### config.mk
export PLATFORM = asap7
export DESIGN_NAME = redirect_flush_ctrl
export DESIGN_NICKNAME = d
export VERILOG_FILES = /design/src/rtl/redirect_flush_ctrl.sv
export SDC_FILE = /design/constraint.sdc
export NUM_CORES = 1
export LEC_CHECK = 0
export BUFFER_PORTS_ARGS = -buffer_cell BUFx3_ASAP7_75t_R
export CAP_MARGIN = 30
export CORE_UTILIZATION = 45
export CORNER = BC
export DETAILED_ROUTE_END_ITERATION = 8
export PLACE_DENSITY = 0.74
export SETUP_SLACK_MARGIN = 50.0
export SLEW_MARGIN = 20
export SYNTH_ARGS = -nofsm -noshare
export SYNTH_HDL_FRONTEND = slang
export SYNTH_SLANG_ARGS = --single-unit
### constraint.sdc
# times in ps, capacitances in fF
create_clock -name clk -period 279 [get_ports clk]
set_clock_uncertainty 5 [all_clocks]
set_input_delay 27.9 -clock clk [delete_from_list [all_inputs] [get_ports clk]]
set_output_delay 27.9 -clock clk [all_outputs]
set_load 10 [all_outputs]
### src/rtl/redirect_flush_ctrl.sv
// -----------------------------------------------------------------------------
// redirect_flush_ctrl
//
// Sequences pipeline recovery after the ROB retires a mispredicted branch/jalr.
// An accepted redirect produces the following sequence:
//   1. a one-cycle flush pulse to RAT (ARF/ROB + tag tables), ROB, IIQ, LSQ and
//      IFIFO;
//   2. the latched redirect PC, presented to fetch over a valid/ready handshake;
//   3. a wait for the LSU to drain, bounded by DRAIN_TIMEOUT cycles;
//   4. a settle window of SETTLE_CYCLES cycles.
// Dispatch stays stalled from acceptance until the FSM is back in IDLE.
//
// Parameters
//   SETTLE_CYCLES  stall cycles after drain, before dispatch resumes (>=1)
//   DRAIN_TIMEOUT  max cycles spent in DRAIN before a forced exit (>=1)
//   CNT_WIDTH      width of redirect_cnt
//
// Ports
//   clk                  in   rising-edge clock
//   rst_aL               in   asynchronous active-low reset
//   rob_redirect_valid   in   ROB retiring a mispredicted branch (1-cycle pulse)
//   rob_redirect_pc      in   correct next PC
//   lsu_busy             in   LSU has a load/store in flight
//   fetch_redirect_ready in   fetch accepts the redirect this cycle
//   flush                out  pipeline flush pulse
//   fetch_redirect_valid out  redirect PC valid to fetch
//   fetch_redirect_pc    out  latched redirect PC
//   dispatch_stall       out  blocks the dispatch handshake
//   state_o              out  current FSM state (debug)
//   redirect_cnt         out  accepted redirects, saturating
//   overlap_err          out  sticky: a redirect arrived while not IDLE
//   drain_timeout_err    out  sticky: DRAIN exited on timeout
//
// Every output is a decode of registered state, so none of them has a
// combinational path from an input.
// -----------------------------------------------------------------------------
module redirect_flush_ctrl #(
  parameter int SETTLE_CYCLES = 2,
  parameter int DRAIN_TIMEOUT = 64,
  parameter int CNT_WIDTH     = 16
) (
  input  logic                 clk,
  input  logic                 rst_aL,
  input  logic                 rob_redirect_valid,
  input  logic [31:0]          rob_redirect_pc,
  input  logic                 lsu_busy,
  input  logic                 fetch_redirect_ready,
  output logic                 flush,
  output logic                 fetch_redirect_valid,
  output logic [31:0]          fetch_redirect_pc,
  output logic                 dispatch_stall,
  output logic [2:0]           state_o,
  output logic [CNT_WIDTH-1:0] redirect_cnt,
  output logic                 overlap_err,
  output logic                 drain_timeout_err
);

  typedef enum logic [2:0] {
    IDLE   = 3'd0,
    FLUSH  = 3'd1,
    REDIR  = 3'd2,
    DRAIN  = 3'd3,
    SETTLE = 3'd4
  } state_t;

  // DRAIN and SETTLE are never active together, so a single phase counter
  // serves both. It is cleared on entry to either state and counts up to
  // the last cycle of that state. It never wraps.
  localparam int CNT_MAX = (DRAIN_TIMEOUT > SETTLE_CYCLES) ? DRAIN_TIMEOUT
                                                           : SETTLE_CYCLES;
  localparam int PW      = (CNT_MAX > 1) ? $clog2(CNT_MAX) : 1;

  localparam logic [PW-1:0] DRAIN_LAST  = PW'(DRAIN_TIMEOUT - 1);
  localparam logic [PW-1:0] SETTLE_LAST = PW'(SETTLE_CYCLES - 1);

  state_t        state_q, state_d;
  logic [PW-1:0] phase_q, phase_d;
  logic [31:0]   pc_q;
  logic          accept;       // redirect taken in IDLE this cycle
  logic          overlap;      // redirect seen outside IDLE, ignored
  logic          drain_expire; // DRAIN left because the timeout was reached

  // ---------------------------------------------------------------------------
  // Next-state logic
  // ---------------------------------------------------------------------------
  always_comb begin
    // NOTE: every signal written here gets a default first, so that no branch
    // can leave a signal unassigned and infer a latch.
    state_d      = state_q;
    phase_d      = phase_q;
    accept       = 1'b0;
    overlap      = 1'b0;
    drain_expire = 1'b0;

    unique case (state_q)
      IDLE: begin
        if (rob_redirect_valid) begin
          accept  = 1'b1;
          state_d = FLUSH;
        end
      end

      FLUSH: begin
        state_d = REDIR;
      end

      REDIR: begin
        // Fetch may hold off indefinitely. The PC stays stable meanwhile
        // because it comes from pc_q.
        if (fetch_redirect_ready) begin
          phase_d = '0;
          state_d = lsu_busy ? DRAIN : SETTLE;
        end
      end

      DRAIN: begin
        if (!lsu_busy) begin
          phase_d = '0;
          state_d = SETTLE;
        end else if (phase_q == DRAIN_LAST) begin
          drain_expire = 1'b1;
          phase_d      = '0;
          state_d      = SETTLE;
        end else begin
          phase_d = phase_q + 1'b1;
        end
      end

      SETTLE: begin
        // The entry cycle counts as the first settle cycle.
        if (phase_q == SETTLE_LAST) begin
          state_d = IDLE;
        end else begin
          phase_d = phase_q + 1'b1;
        end
      end

      default: begin
        state_d = IDLE;
        phase_d = '0;
      end
    endcase

    // A redirect is accepted only when the FSM is in IDLE at the sampling
    // edge. That includes the last SETTLE cycle, which drops the redirect.
    // The flush already issued kills whatever younger op retired.
    if (rob_redirect_valid && (state_q != IDLE)) begin
      overlap = 1'b1;
    end
  end

  // ---------------------------------------------------------------------------
  // State registers
  // ---------------------------------------------------------------------------
  // NOTE: sequential state uses non-blocking assignments only, so every
  // register samples the pre-edge values of the others regardless of order.
  always_ff @(posedge clk or negedge rst_aL) begin
    if (!rst_aL) begin
      state_q           <= IDLE;
      phase_q           <= '0;
      pc_q              <= '0;
      redirect_cnt      <= '0;
      overlap_err       <= 1'b0;
      drain_timeout_err <= 1'b0;
    end else begin
      state_q <= state_d;
      phase_q <= phase_d;

      if (accept) begin
        pc_q <= rob_redirect_pc;
        if (redirect_cnt != '1) begin
          redirect_cnt <= redirect_cnt + 1'b1;
        end
      end

      // Sticky until reset.
      if (overlap) begin
        overlap_err <= 1'b1;
      end
      if (drain_expire) begin
        drain_timeout_err <= 1'b1;
      end
    end
  end

  // ---------------------------------------------------------------------------
  // Output decodes
  // ---------------------------------------------------------------------------
  assign flush                = (state_q == FLUSH);
  assign fetch_redirect_valid = (state_q == REDIR);
  assign fetch_redirect_pc    = pc_q;
  assign dispatch_stall       = (state_q != IDLE);
  assign state_o              = state_q;

endmodule

---- Word level (Yosys, flattened, before mapping) ----
Cells that the tools add are included.
storage, ports and cells
  output and inout bits ................... 56
  word-level logic and storage cells ...... 46
  flip-flop bits (word level) ............. 59
operators by class
  reductions and logical operators ........ 7
  bitwise gates (word level) .............. 1
  add/sub/neg operators ................... 2
  equal/unequal tests ..................... 12
  multiplexer cells ....................... 18
operators with widths
  cell                                                             count
  6-bit 2-to-1 mux                                                 4
  6-bit case mux with 4 select lines                               1
  3-bit 2-to-1 mux                                                 6
  16-bit by 1-bit adder with 16-bit output, second input constant  1
  16-bit != test, second input constant                            1
  3-bit case mux with 5 select lines                               1
  2-bit != test, second input constant                             4
  6-bit by 1-bit adder with 6-bit output, second input constant    1
  3-bit by 2-bit == test with 1-bit output, second input constant  2
  6-bit by 1-bit == test with 1-bit output, second input constant  1
  6-bit == test, second input constant                             1
  1-bit 2-to-1 mux                                                 6
  4-bit AND reduction                                              1
  3-bit by 1-bit == test with 1-bit output, second input constant  1
  3-bit == test, second input constant                             1
  3-bit logical NOT                                                1
  3-bit != test, second input constant                             1
  3-bit AND reduction                                              1
  3-bit nonzero test                                               1
  2-bit AND reduction                                              1
  2-bit OR reduction                                               1
  1-bit logical AND                                                1
  1-bit NOT                                                        1

---- Depth between registers and ports, before layout ----
Gate-level depths: netlist of the first run.
  depth in word-level cells ............... 4
  gate-level depth with buffers ........... 8

---- Least setup slack after synthesis of the first run ----
OpenSTA, ideal clock, no wires.
  kind .................................... register to register
  start point ............................. reg state_q[0] (netlist: state_o[0])
  end point ............................... reg state_q[1] (netlist: state_o[1])
  cell stages (with the launch flop) ...... 7
  data arrival time ....................... 194.7 ps
  data required time ...................... 259.2 ps
  library setup time ...................... 14.8 ps
  setup slack ............................. 64.5 ps
  cells stage by stage .................... DFFASRHQNx1 -> BUFx4f -> INVx1 -> AND3x1 -> NOR2x1 -> NAND2x1 -> OA21x2
on the way
  elaborated cells on any way between the ends .. 11
  classes of those cells .................. 8 x eq/ne; 1 x mux; 2 x reduce/logical
RTL lines
  what                                      RTL line  RTL
  start, declared                           76        state_t state_q, state_d;
  start signal, assigned                    166       state_q <= state_d;
  3-bit by 1-bit == test with 1-bit output  n/a
  via flush                                 48        output logic flush,
  3-bit case mux with 5 select lines        95        unique case (state_q)
The timed path passes the listed nets, and every way through them passes these cells.
A chain may end at the register's enable or synchronous reset.

---- Worst setup path in the final report of the first run ----
  start point ............................. reg state_q[0] (netlist: state_o[0])
  end point ............................... out dispatch_stall
on the way
  cells in the longest elaborated chain, start to end .. 1
RTL lines
  what                RTL line  RTL
  3-bit nonzero test  192       assign dispatch_stall = (state_q != IDLE);
  end, declared       51        output logic dispatch_stall,
Every way passes these cells.

==> key figures, run 1 <==
CTS
  • Clk buf depth: 2
  • Clock sinks: 59
  • H-tree Lvls: 3
  • Clock Latency Late Sink: 46 ps
  • Total CTS buffers: 9
  • CTS clock-pin slew for the worst setup and hold paths: about 26 ps
  • Root Buffer: BUFx2
  • CTS tree: done

Global routing
  • Global-route wire length before repair: 1.483 mm
  • Vias in the first global route: about 3300
  • Largest net degree at the start of global routing: 60
  • Total track usage: 8.333%
  • Grt ovf: 0

Pwr
  • Peak supply drop: 0.009824 V
  • Combinational cell fraction of total power: 60.9%
  • Sw Pwr: 0.9478 mW
  • Pleak: 29.09 nW
  • Final Power: 1.899 mW
  • Net Sw Frac: 49.91%
  • P per Cell Area: 32700 nW/um^2
  • Internal power: 0.9513 mW
  • Clock power frac: about 12%
  • Reg power frac: roughly 28%

Critical path
  • CP Data Required Time: 246 ps
  • Worst EP arrival: 187 ps
  • FF-to-FF setup slack: about 64 ps
  • Reg2Reg Launch Point: redirect_cnt[6]$_DFFE_PN0P_
  • Crit path from: state_o[0]$_DFFE_PN0P_
  • RR Endpoint: redirect_cnt[11]$_DFFE_PN0P_
  • CP endpoint: dispatch_stall
  • CP max FO: 34
  • Startpoint types: register
  • CP Capture Type: output port
  • Crit Path Class: register to output port
  • Register-to-Register Path Depth: 5

Placed design
  • Dpl cell area: 53.92 sq um
  • Placer Congestion: 0.5618
  • Detail Placement HPWL: between 600 and 700 microns
  • Port bufs: 92

Yosys
  • Seq cells post-synth: 59
  • Ranking of synthesized cells by area: DFFASRHQNx1 (53%), AO21x1 (8.5%), AND3x1 (8.1%)
  • Synth top area share: 52.91%
  • Cell taking the most area after synthesis: DFFASRHQNx1
  • Sequential area share after synthesis: 52.91%
  • Most frequent cell after synthesis: INVx1
  • Syn Std Cell Area: 42.27 sq um
  • Ys Warns: 1
  • Avg Cell Area, Syn: 0.1428 sq um
  • Yosys cell types: 30
  • Ys async rst share: 100.0%
  • Most used DFF post-synth: DFFASRHQNx1
  • Synth cell count leaders: INVx1 (60), DFFASRHQNx1 (59), AO21x1 (41), AND3x1 (39), BUFx2 (11)
  • Synthesized netlist cell count: approximately 300

Finish
  • Area of the multi-input gates: 16.01 sq um
  • Diode count: 0
  • Register area: 22.37 sq um
  • Synth-to-Final Area Change: 37.39%
  • Fillers: 518
  • Share of cells above drive strength 1: 36.91%
  • Core Util, Final: 63.93%
  • Finished Cell Area: 58.07 sq um
  • Nets@finish: 517

Timing
  • Max Slew Vio Count: 0
  • Rel. slew slack: between 40% and 50%
  • Hold slack: -5.231 ps
  • Final Cycle Share: 78.88%
  • Hold Violations, Final: 5
  • Unrepaired setup endpoints after global routing: no
  • Peak Freq: 4.544 GHz
  • Endpoints failing setup: 0
  • Least-Margin Pin Slew: 162.3 ps
  • Post-layout minimum cycle time: roughly 220 ps
  • TNS Setup: 0 ps

Floorplan
  • Site Rows: 35
  • Die H: 11.69 microns
  • IO Count: 93
  • Total core area: around 91 sq um
  • Die area: 136.7 sq um
  • Die width: roughly 12 microns
  • Initial Utilization: 46.53%

Routing
  • Via count: around 3300
  • Drt first-iter violations: 110
  • ANT nets after route: 0
  • WL/cell: 1.632 microns
  • DR pass1 iterations: 3
  • Final wirelength: 906 microns
  • DRC Markers: 0
  • Vias per Instance: 6.014

Run status
  • Status: finished, violations left
  • Failing checks: negative hold slack

Job
  • Max_cap viols: 0

Min path
  • Worst Hold Class: input port to async pin
## metal layers
metal  wire, microns  track usage (%)  vias to the layer above
M7                 0                0                        -
M6                 0                0                        0
M5                45            3.378                        0
M4               112            2.969                       53
M3               422            16.24                      222
M2               326            18.51                     1796
M1                 -                -                     1267
## sequential cells by signal, summed over array words and instances (netlist names)
name               count
state_o                3
fetch_redirect_pc     32
phase_q                6
overlap_err            1
redirect_cnt          16
drain_timeout_err      1
## power by group through the flow
stage	clock network [mW]	registers (mW)	logic, mW
final	0.218	0.525	1.16
after floorplan	0	0.525	0.897
after CTS	0.222	0.525	1.15
after global placement	0	0.539	1.12
after detailed placement	0	0.541	1.12
after global routing	0.230	0.532	1.19
## cell families after synthesis
group / synth area share [%]
other: 0.1035
xor gates and xnor gates: 4.312
AOI/OAI and AO/OA: 14.35
buffers and inverters: 9.141
DFF: 52.91
and+or+nand+nor: 19.18
## critical path, stage by stage, from the launching register on
cell	delay (ps)
DFFASRHQNx1	47
AND3x2	28
BUFx10	23
INVx1	12
BUFx3	23
## what timing repair did
item | 4_1_cts | 5_1_grt
setup buffers | 2 | 0
resized for setup | 2 | 3
hold buffers | 33 | 0
endpoints found under the setup margin | 1 | 1
endpoints found under the hold margin | 52 | 0
## worst min-delay path by stage
| stage | start | to | slack [ps] | depth (start not counted) |
|---|---|---|---|---|
| CTS | rob_redirect_pc[30] | fetch_redirect_pc[30]$_DFFE_PN0P_ | 4 | 4 |
| detailed placement | redirect_cnt[15]$_DFFE_PN0P_ | redirect_cnt[15]$_DFFE_PN0P_ | 36 | 1 |
| finish | rst_aL | redirect_cnt[6]$_DFFE_PN0P_ | -5 | 2 |
| floorplan | rst_aL | drain_timeout_err$_DFFE_PN0P_ | 6 | 0 |
| global route | rob_redirect_pc[27] | fetch_redirect_pc[27]$_DFFE_PN0P_ | 4 | 4 |
| global placement | redirect_cnt[15]$_DFFE_PN0P_ | redirect_cnt[15]$_DFFE_PN0P_ | 35 | 1 |
## cell type report
cell class | instances | area share [%]
tap | 70 | 3.515
tie | 59 | 4.444
timing repair buffer | 130 | 18.96
clock inverter | 6 | 0.9541
multi-input combinational | 161 | 27.57
clock buffer | 10 | 1.532
sequential | 59 | 38.51
inverter | 60 | 4.519
## cell usage in the layout (no fill, tap or decap), drive strengths merged
cell type / n
BUF: 140
INV: 66
DFFASRHQN: 59
TIEHI: 59
AO21: 41
AND3: 39
XNOR2: 10
AND2: 9
OA21: 8
OR4: 8
NOR2: 7
OAI21: 7
OR3: 6
NAND2: 6
OR2: 5
OR5: 3
AND4: 3
AOI21: 2
OA222: 1
NOR3: 1
OA211: 1
AO221: 1
XOR2: 1
AND5: 1
AOI211: 1
## through the flow
stage	instances	setup WS, ps
final	555	58.92
after floorplan	354	64.52
after global routing	555	53.55
after detailed placement	504	57.46
after CTS	555	50.79
after global placement	504	60.30
Power figures use the tool's default switching activity.
==> inputs of run 2 (changes only) <==
--- a/config.mk
+++ b/config.mk
@@ -5,12 +5,13 @@
 export SDC_FILE = /design/constraint.sdc
 export NUM_CORES = 1
 export LEC_CHECK = 0
+export ABC_AREA = 1
 export BUFFER_PORTS_ARGS = -buffer_cell BUFx3_ASAP7_75t_R
 export CAP_MARGIN = 30
 export CORE_UTILIZATION = 45
 export CORNER = BC
 export DETAILED_ROUTE_END_ITERATION = 8
-export PLACE_DENSITY = 0.74
+export PLACE_DENSITY = 0.76
 export SETUP_SLACK_MARGIN = 50.0
 export SLEW_MARGIN = 20
 export SYNTH_ARGS = -nofsm -noshare
==> constraint.sdc (replaced) <==
# times in ps, capacitances in fF
create_clock -name clk -period 196 [get_ports clk]
set_clock_uncertainty 5 [all_clocks]
set_input_delay 19.6 -clock clk [delete_from_list [all_inputs] [get_ports clk]]
set_output_delay 19.6 -clock clk [all_outputs]
set_load 10 [all_outputs]
==> run 2 against run 1 <==
The run now ends clean; synthesized cell count increased by 14%; worst hold slack gained 7.3 ps; die area is 9.2% higher; first-iteration DRC count down 45%; setup slack worse by 54 ps; clock power increased by 67%; non-clock buffer count increased by 118; count of clock-buffer cells in the layout up 5; core utilization rose by 14 points; final cell count grew 29%; power increased by 78%; largest cell class is now non-clock buffers; largest power group unchanged.
==> key figures, run 2 <==
Job
  • Max_cap viols: 0

Floorplan
  • Die area: ~150 sq um
  • Die H: between 10 and 15 microns
  • Total core area: 101.4 sq um
  • Die width: 12.22 microns
  • Site Rows: 37
  • IO Count: 93
  • Initial Utilization: 46.31%

Critical path
  • CP Capture Type: output port
  • CP max FO: 2
  • RR Endpoint: redirect_cnt[13]$_DFFE_PN0P_
  • Startpoint types: register
  • Worst path max stage delay: 46 ps
  • CP Buf/Inv Count: 4
  • Reg2Reg Launch Point: redirect_cnt[2]$_DFFE_PN0P_
  • Cell family with most CP delay: buffers and inverters
  • FF-to-FF setup slack: ~9.1 ps
  • Worst EP arrival: 166 ps
  • CP Data Required Time: 171 ps
  • Slowest cell on the critical path: DFFASRHQNx1
  • Crit Path Class: register to output port
  • Crit path cell chain: BUFx3 > INVx4 > AND3x4 > BUFx6f > BUFx12f
  • Register-to-Register Path Depth: 7

Placed design
  • Detail Placement HPWL: 698.2 microns
  • Placed Instances: around 570
  • Port bufs: 92
  • Placer Congestion: 0.5274

Routing
  • Via count: 4177
  • Vias per Instance: 5.850
  • Drt first-iter violations: 60
  • Final wirelength: roughly 1.2 mm
  • DR pass1 iterations: 2
  • DRC Markers: 0
  • WL/cell: 1.700 microns
  • ANT nets after route: 0

Yosys
  • Largest family of logic cells by synthesized area: simple AND/OR/NAND/NOR gates
  • Yosys cell types: 31
  • Synth top area share: 47.62%
  • Complex-gate fraction of the synthesized area: 16.14%
  • Post-synthesis xor/xnor area fraction: 3.788%
  • Ranking of synthesized cells by area: DFFASRHQNx1 (48%), AND3x1 (7.8%), AO21x1 (7.1%)
  • Adder-cell share of the synthesized area: 0%
  • Cell taking the most area after synthesis: DFFASRHQNx1
  • Post-synthesis simple-gate area fraction: between 20% and 30%
  • Ys async rst share: 100.0%
  • Syn Std Cell Area: 46.96 sq um
  • Sequential area share after synthesis: 47.62%
  • Most used DFF post-synth: DFFASRHQNx1
  • Most frequent cell after synthesis: INVx1
  • Synth cell count leaders: INVx1 (65), DFFASRHQNx1 (59), AND3x1 (42), AO21x1 (38), OAI21x1 (22)
  • Ys Warns: 1
  • Avg Cell Area, Syn: 0.1398 sq um
  • Seq cells post-synth: 59
  • Synthesized netlist cell count: 336

Global routing
  • Grt ovf: 0
  • Largest net degree at the start of global routing: 60
  • Total track usage: 9.164%
  • Global-route wire length before repair: 1.777 mm
  • Vias in the first global route: slightly below 4000

Finish
  • Diode count: 0
  • Share of cells above drive strength 1: 55.47%
  • Most frequent cells in the layout: BUFx3 (112), BUFx2 (75), BUFx6f (64)
  • Register area: between 20 and 25 sq um
  • Max reg flops: 32
  • Nets@finish: 673
  • Commonest non-fill, non-tap cell in the layout: BUFx3
  • Area of the multi-input gates: 21.48 sq um
  • Core Util, Final: 78.38%
  • Synth-to-Final Area Change: 69.26%
  • Fillers: a little over 400
  • Non-Filler Instances: 714

Timing
  • Hold Violations, Final: 0
  • Least-Margin Pin Slew: 156.0 ps
  • Endpoints failing setup: 0
  • Rel. slew slack: 51.24%
  • Peak Freq: roughly 5.2 GHz
  • TNS Setup: 0 ps
  • Hold slack: between 2 and 2.5 ps
  • Final Cycle Share: 97.26%
  • Post-layout minimum cycle time: 190.6 ps
  • Max Slew Vio Count: 0
  • Unrepaired setup endpoints after global routing: yes

Run status
  • Status: finished, final reports clean

CTS
  • H-tree Lvls: 3
  • CTS tree: done
  • Total CTS buffers: 9
  • CTS clock-pin slew for the worst setup and hold paths: 21 ps
  • Clock sinks: 59
  • Root Buffer: BUFx2
  • Clk buf depth: 2
  • Clock Latency Late Sink: about 45 ps

Min path
  • Min-Delay Path Depth: 4
  • Worst Hold Class: input port to register
  • Hold Path Sink: state_o[2]$_DFFE_PN0P_
  • Hold_sp: fetch_redirect_ready

Pwr
  • Peak supply drop: ~0.019 V
  • Clock power frac: 10.8%
  • Sw Pwr: 1.548 mW
  • Reg power frac: between 20% and 30%
  • Combinational cell fraction of total power: 68.0%
  • Net Sw Frac: 45.79%
  • Internal power: 1.832 mW
  • P per Cell Area: 42520 nW/um^2
  • Final Power: 3.380 mW
  • Pleak: between 40 and 50 nW
==> run 2: metal layers <==
metal	global-route usage, %	wire length (microns)	vias up
M1	-	-	1592
M2	19.08	393	2250
M3	18.82	642	267
M4	3.582	121	68
M5	3.510	57	0
M6	0	0	0
M7	0	0	-
==> run 2: worst reg2reg max path: cells and delay by family (launching register included) <==
family | cells | stage delay (ps)
AO/OA/AOI/OAI | 2 | 33
buffers and inverters | 2 | 31
flip-flops | 1 | 49
AND/OR/NAND/NOR | 3 | 54
==> run 2: logic make-up (layout without fill, tap and decap cells) <==
group	after synthesis	after routing
AO/OA/AOI/OAI	73	73
XOR/XNOR	11	11
buffers and inverters	85	331
flip-flops	59	59
other	1	59
AND/OR/NAND/NOR	107	107
==> run 2: repair_timing <==
| item | 4_1_cts | 5_1_grt |
|---|---|---|
| endpoints found under the setup margin | 87 | 114 |
| hold endpoints to repair | 94 | 19 |
| setup buffers | 36 | 30 |
| hold buffers | 52 | 13 |
| pin swaps | 22 | 6 |
| resized for setup | 100 | 95 |
| cloned | 1 | 0 |
==> run 2: cell type report <==
class                           count  area share [%]
Clock buffer                       15           2.164
Inverter                           68           4.751
Multi-Input combinational cell    191           27.02
Sequential cell                    59           28.14
Tap cell                           74           2.715
Tie cell                           59           3.247
Timing Repair Buffer              248           31.97
==> run 2: metrics by stage <==
step / area (sq um) / setup slack [ps]
final: 79.49 / 5.377
after global routing: 79.49 / -0.7839
after CTS: 73.03 / 6.539
after detailed placement: 60.97 / 11.48
after global placement: 60.97 / 13.94
after floorplan: 50.37 / -1.761
==> run 2: worst max-delay path by stage <==
stage / from / to / cells after the start
3_3_place_gp: redirect_cnt[0]$_DFFE_PN0P_ / redirect_cnt[11]$_DFFE_PN0P_ / 7
2_1_floorplan: redirect_cnt[4]$_DFFE_PN0P_ / redirect_cnt[11]$_DFFE_PN0P_ / 7
4_1_cts: state_o[0]$_DFFE_PN0P_ / dispatch_stall / 4
6_report: state_o[1]$_DFFE_PN0P_ / fetch_redirect_valid / 5
3_5_place_dp: redirect_cnt[10]$_DFFE_PN0P_ / redirect_cnt[8]$_DFFE_PN0P_ / 7
5_1_grt: state_o[0]$_DFFE_PN0P_ / dispatch_stall / 4
==> run 2: power by group through the flow <==
stage / sequential (mW) / combinational, mW / clock [mW]
floorplan: 0.725 / 1.32 / 0
global placement: 0.711 / 1.68 / 0
detailed placement: 0.713 / 1.69 / 0
CTS: 0.702 / 1.99 / 0.367
global route: 0.725 / 2.36 / 0.382
finish: 0.717 / 2.30 / 0.364
==> inputs of run 3 (changes only) <==
--- a/config.mk
+++ b/config.mk
@@ -6,12 +6,12 @@
 export NUM_CORES = 1
 export LEC_CHECK = 0
 export ABC_AREA = 1
-export BUFFER_PORTS_ARGS = -buffer_cell BUFx3_ASAP7_75t_R
 export CAP_MARGIN = 30
 export CORE_UTILIZATION = 45
 export CORNER = BC
 export DETAILED_ROUTE_END_ITERATION = 8
-export PLACE_DENSITY = 0.76
+export DONT_BUFFER_PORTS = 1
+export PLACE_DENSITY = 0.67
 export SETUP_SLACK_MARGIN = 50.0
 export SLEW_MARGIN = 20
 export SYNTH_ARGS = -nofsm -noshare
==> run 3 against run 2 <==
Worst hold slack worse by 0.87 ps; first-iteration DRC count rose by 110%; wire length down 4.0%; global-route usage grew 0.61 points; die area unchanged; via count shrank 5.3%; critical path depth decreased by 1; design area down 8.2%; power fell by 7.8%; setup slack better by 5.9 ps; largest cell class is now registers.
==> key figures, run 3 (synthesized netlist as in run 2, its figures left out) <==
Floorplan
  • Die H: 12.22 microns
  • Total core area: 101.4 sq um
  • Initial Utilization: 46.31%
  • IO Count: 93
  • Die area: 149.2 sq um
  • Die width: 12.22 microns
  • Site Rows: 37

Routing
  • M2 wire length: 380 microns
  • Via count: ~4000
  • DRC Markers: 0
  • M4 WL: 124 microns
  • Uppermost routed layer: M5
  • WL/cell: 1.786 microns
  • Final wirelength: 1.166 mm
  • Drt first-iter violations: 127
  • ANT nets after route: 0
  • Vias per Instance: 6.057
  • DR pass1 iterations: 4
  • Routed wl M3: 593 microns

Job
  • Max_cap viols: 0

Placed design
  • Port bufs: 0
  • Dpl cell area: 53.68 sq um
  • Pre-CTS setup slack: 4.977 ps
  • Placed Instances: 485
  • Detail Placement HPWL: 646.8 microns
  • Placer Congestion: ~0.53

Timing
  • Final worst slack: between 10 and 15 ps
  • Rel. slew slack: 37.23%
  • Max Slew Vio Count: 0
  • Final Cycle Share: a little over nine tenths
  • Unrepaired setup endpoints after global routing: yes
  • Hold Violations, Final: 0
  • TNS Setup: 0 ps
  • Peak Freq: roughly 5.4 GHz
  • Least-Margin Pin Slew: ~200 ps
  • Endpoints failing setup: 0
  • Post-layout minimum cycle time: about 180 ps

Finish
  • Area of the multi-input gates: between 20 and 25 sq um
  • Finished Cell Area: between 70 and 80 sq um
  • Most frequent cells in the layout: BUFx2 (103), DFFASRHQNx1 (59), TIEHIx1 (59)
  • Share of cells above drive strength 1: 53.02%
  • Max reg flops: 32
  • Nets@finish: 611
  • Diode count: 0
  • Register area: approximately 22 sq um
  • Non-Filler Instances: 653
  • Core Util, Final: a little under three quarters
  • Synth-to-Final Area Change: 55.36%
  • Fillers: between 400 and 500
  • Commonest non-fill, non-tap cell in the layout: BUFx2

CTS
  • Root Buffer: BUFx2
  • CTS clock-pin slew for the worst setup and hold paths: 22 ps
  • H-tree Lvls: 3
  • Total CTS buffers: 9
  • Clock sinks: 59
  • Clk buf depth: 2
  • CTS tree: done
  • Clock Latency Late Sink: 45 ps

Global routing
  • Total track usage: between 9 and 10%
  • Grt ovf: 0
  • Global-route wire length before repair: between 1.5 and 2 mm
  • Vias in the first global route: approximately 3800
  • Largest net degree at the start of global routing: 60

Critical path
  • Crit Path Class: register to output port
  • FF-to-FF setup slack: 11 ps
  • Worst EP arrival: ~160 ps
  • CP Capture Type: output port
  • Startpoint types: register
  • CP Data Required Time: 171 ps
  • CP max FO: 4

Pwr
  • Pleak: between 40 and 50 nW
  • Peak supply drop: 0.01907 V
  • P per Cell Area: about 43000 nW/um^2

Run status
  • Status: finished, final reports clean

Min path
  • Worst Hold Class: input port to async pin
run 3: changes by cell type in the layout (fill, tap and decap cells not counted), sizes merged:
cell / change
BUF: -63
INV: +2
run 3: critical path: stages, from the launching register on:
cell and delay, ps:
DFFASRHQNx1 47, BUFx3 21, INVx3 7, AND3x4 22
BUFx12f 15
run 3: layer usage:
| layer | vias up | track usage [%] |
|---|---|---|
| M2 | 2120 | 20.09 |
| M6 | 0 | 0 |
| M1 | 1470 | - |
| M3 | 288 | 20.66 |
| M7 | - | 0 |
| M5 | 0 | 4.395 |
| M4 | 77 | 2.700 |
run 3: stage by stage:
step / power [mW] / hold WS (ps)
after floorplan: 2.046 / -2.304
after global placement: 2.137 / -0.9625
after detailed placement: 2.146 / -0.9558
after CTS: 2.978 / 0.03569
after global routing: 3.193 / 0.04850
final: 3.116 / 1.167
run 3: final cells by class:
class                           instances  share of cell area [%]
Clock inverter                          2                  0.2398
Timing Repair Buffer                  186                   25.30
Inverter                               68                   5.995
Tie cell                               59                   3.537
Clock buffer                           14                   2.058
Tap cell                               74                   2.958
Sequential cell                        59                   30.66
Multi-Input combinational cell        191                   29.26
run 3: what timing repair did:
item,in CTS,in global routing
hold buffers,88,4
endpoints found under the setup margin,114,83
endpoints found under the hold margin,95,5
pin swaps,19,9
setup buffers,45,8
gates cloned,6,1
resized for setup,159,26
run 3: path summary, 6_finish.rpt:
| kind | start | to | cells past startpoint |
|---|---|---|---|
| setup / recovery | state_o[1]$_DFFE_PN0P_ | fetch_redirect_valid | 4 |
| hold / removal | rst_aL | redirect_cnt[4]$_DFFE_PN0P_ | 1 |
| setup reg to reg | state_o[1]$_DFFE_PN0P_ | phase_q[1]$_DFFE_PN0P_ | 9 |
| hold reg to reg | redirect_cnt[15]$_DFFE_PN0P_ | redirect_cnt[15]$_DFFE_PN0P_ | 2 |
| max in group asynchronous | rst_aL | state_o[0]$_DFFE_PN0P_ | 1 |
| min in group clk | rob_redirect_pc[8] | fetch_redirect_pc[8]$_DFFE_PN0P_ | 4 |
run 3: report_power, final:
part | switching (mW) | leakage [nW] | internal (mW)
logic | 1.25 | 36.2 | 0.780
clock network | 0.172 | 1.29 | 0.183
registers | 0.107 | 6.54 | 0.625
total | 1.53 | 44.0 | 1.59
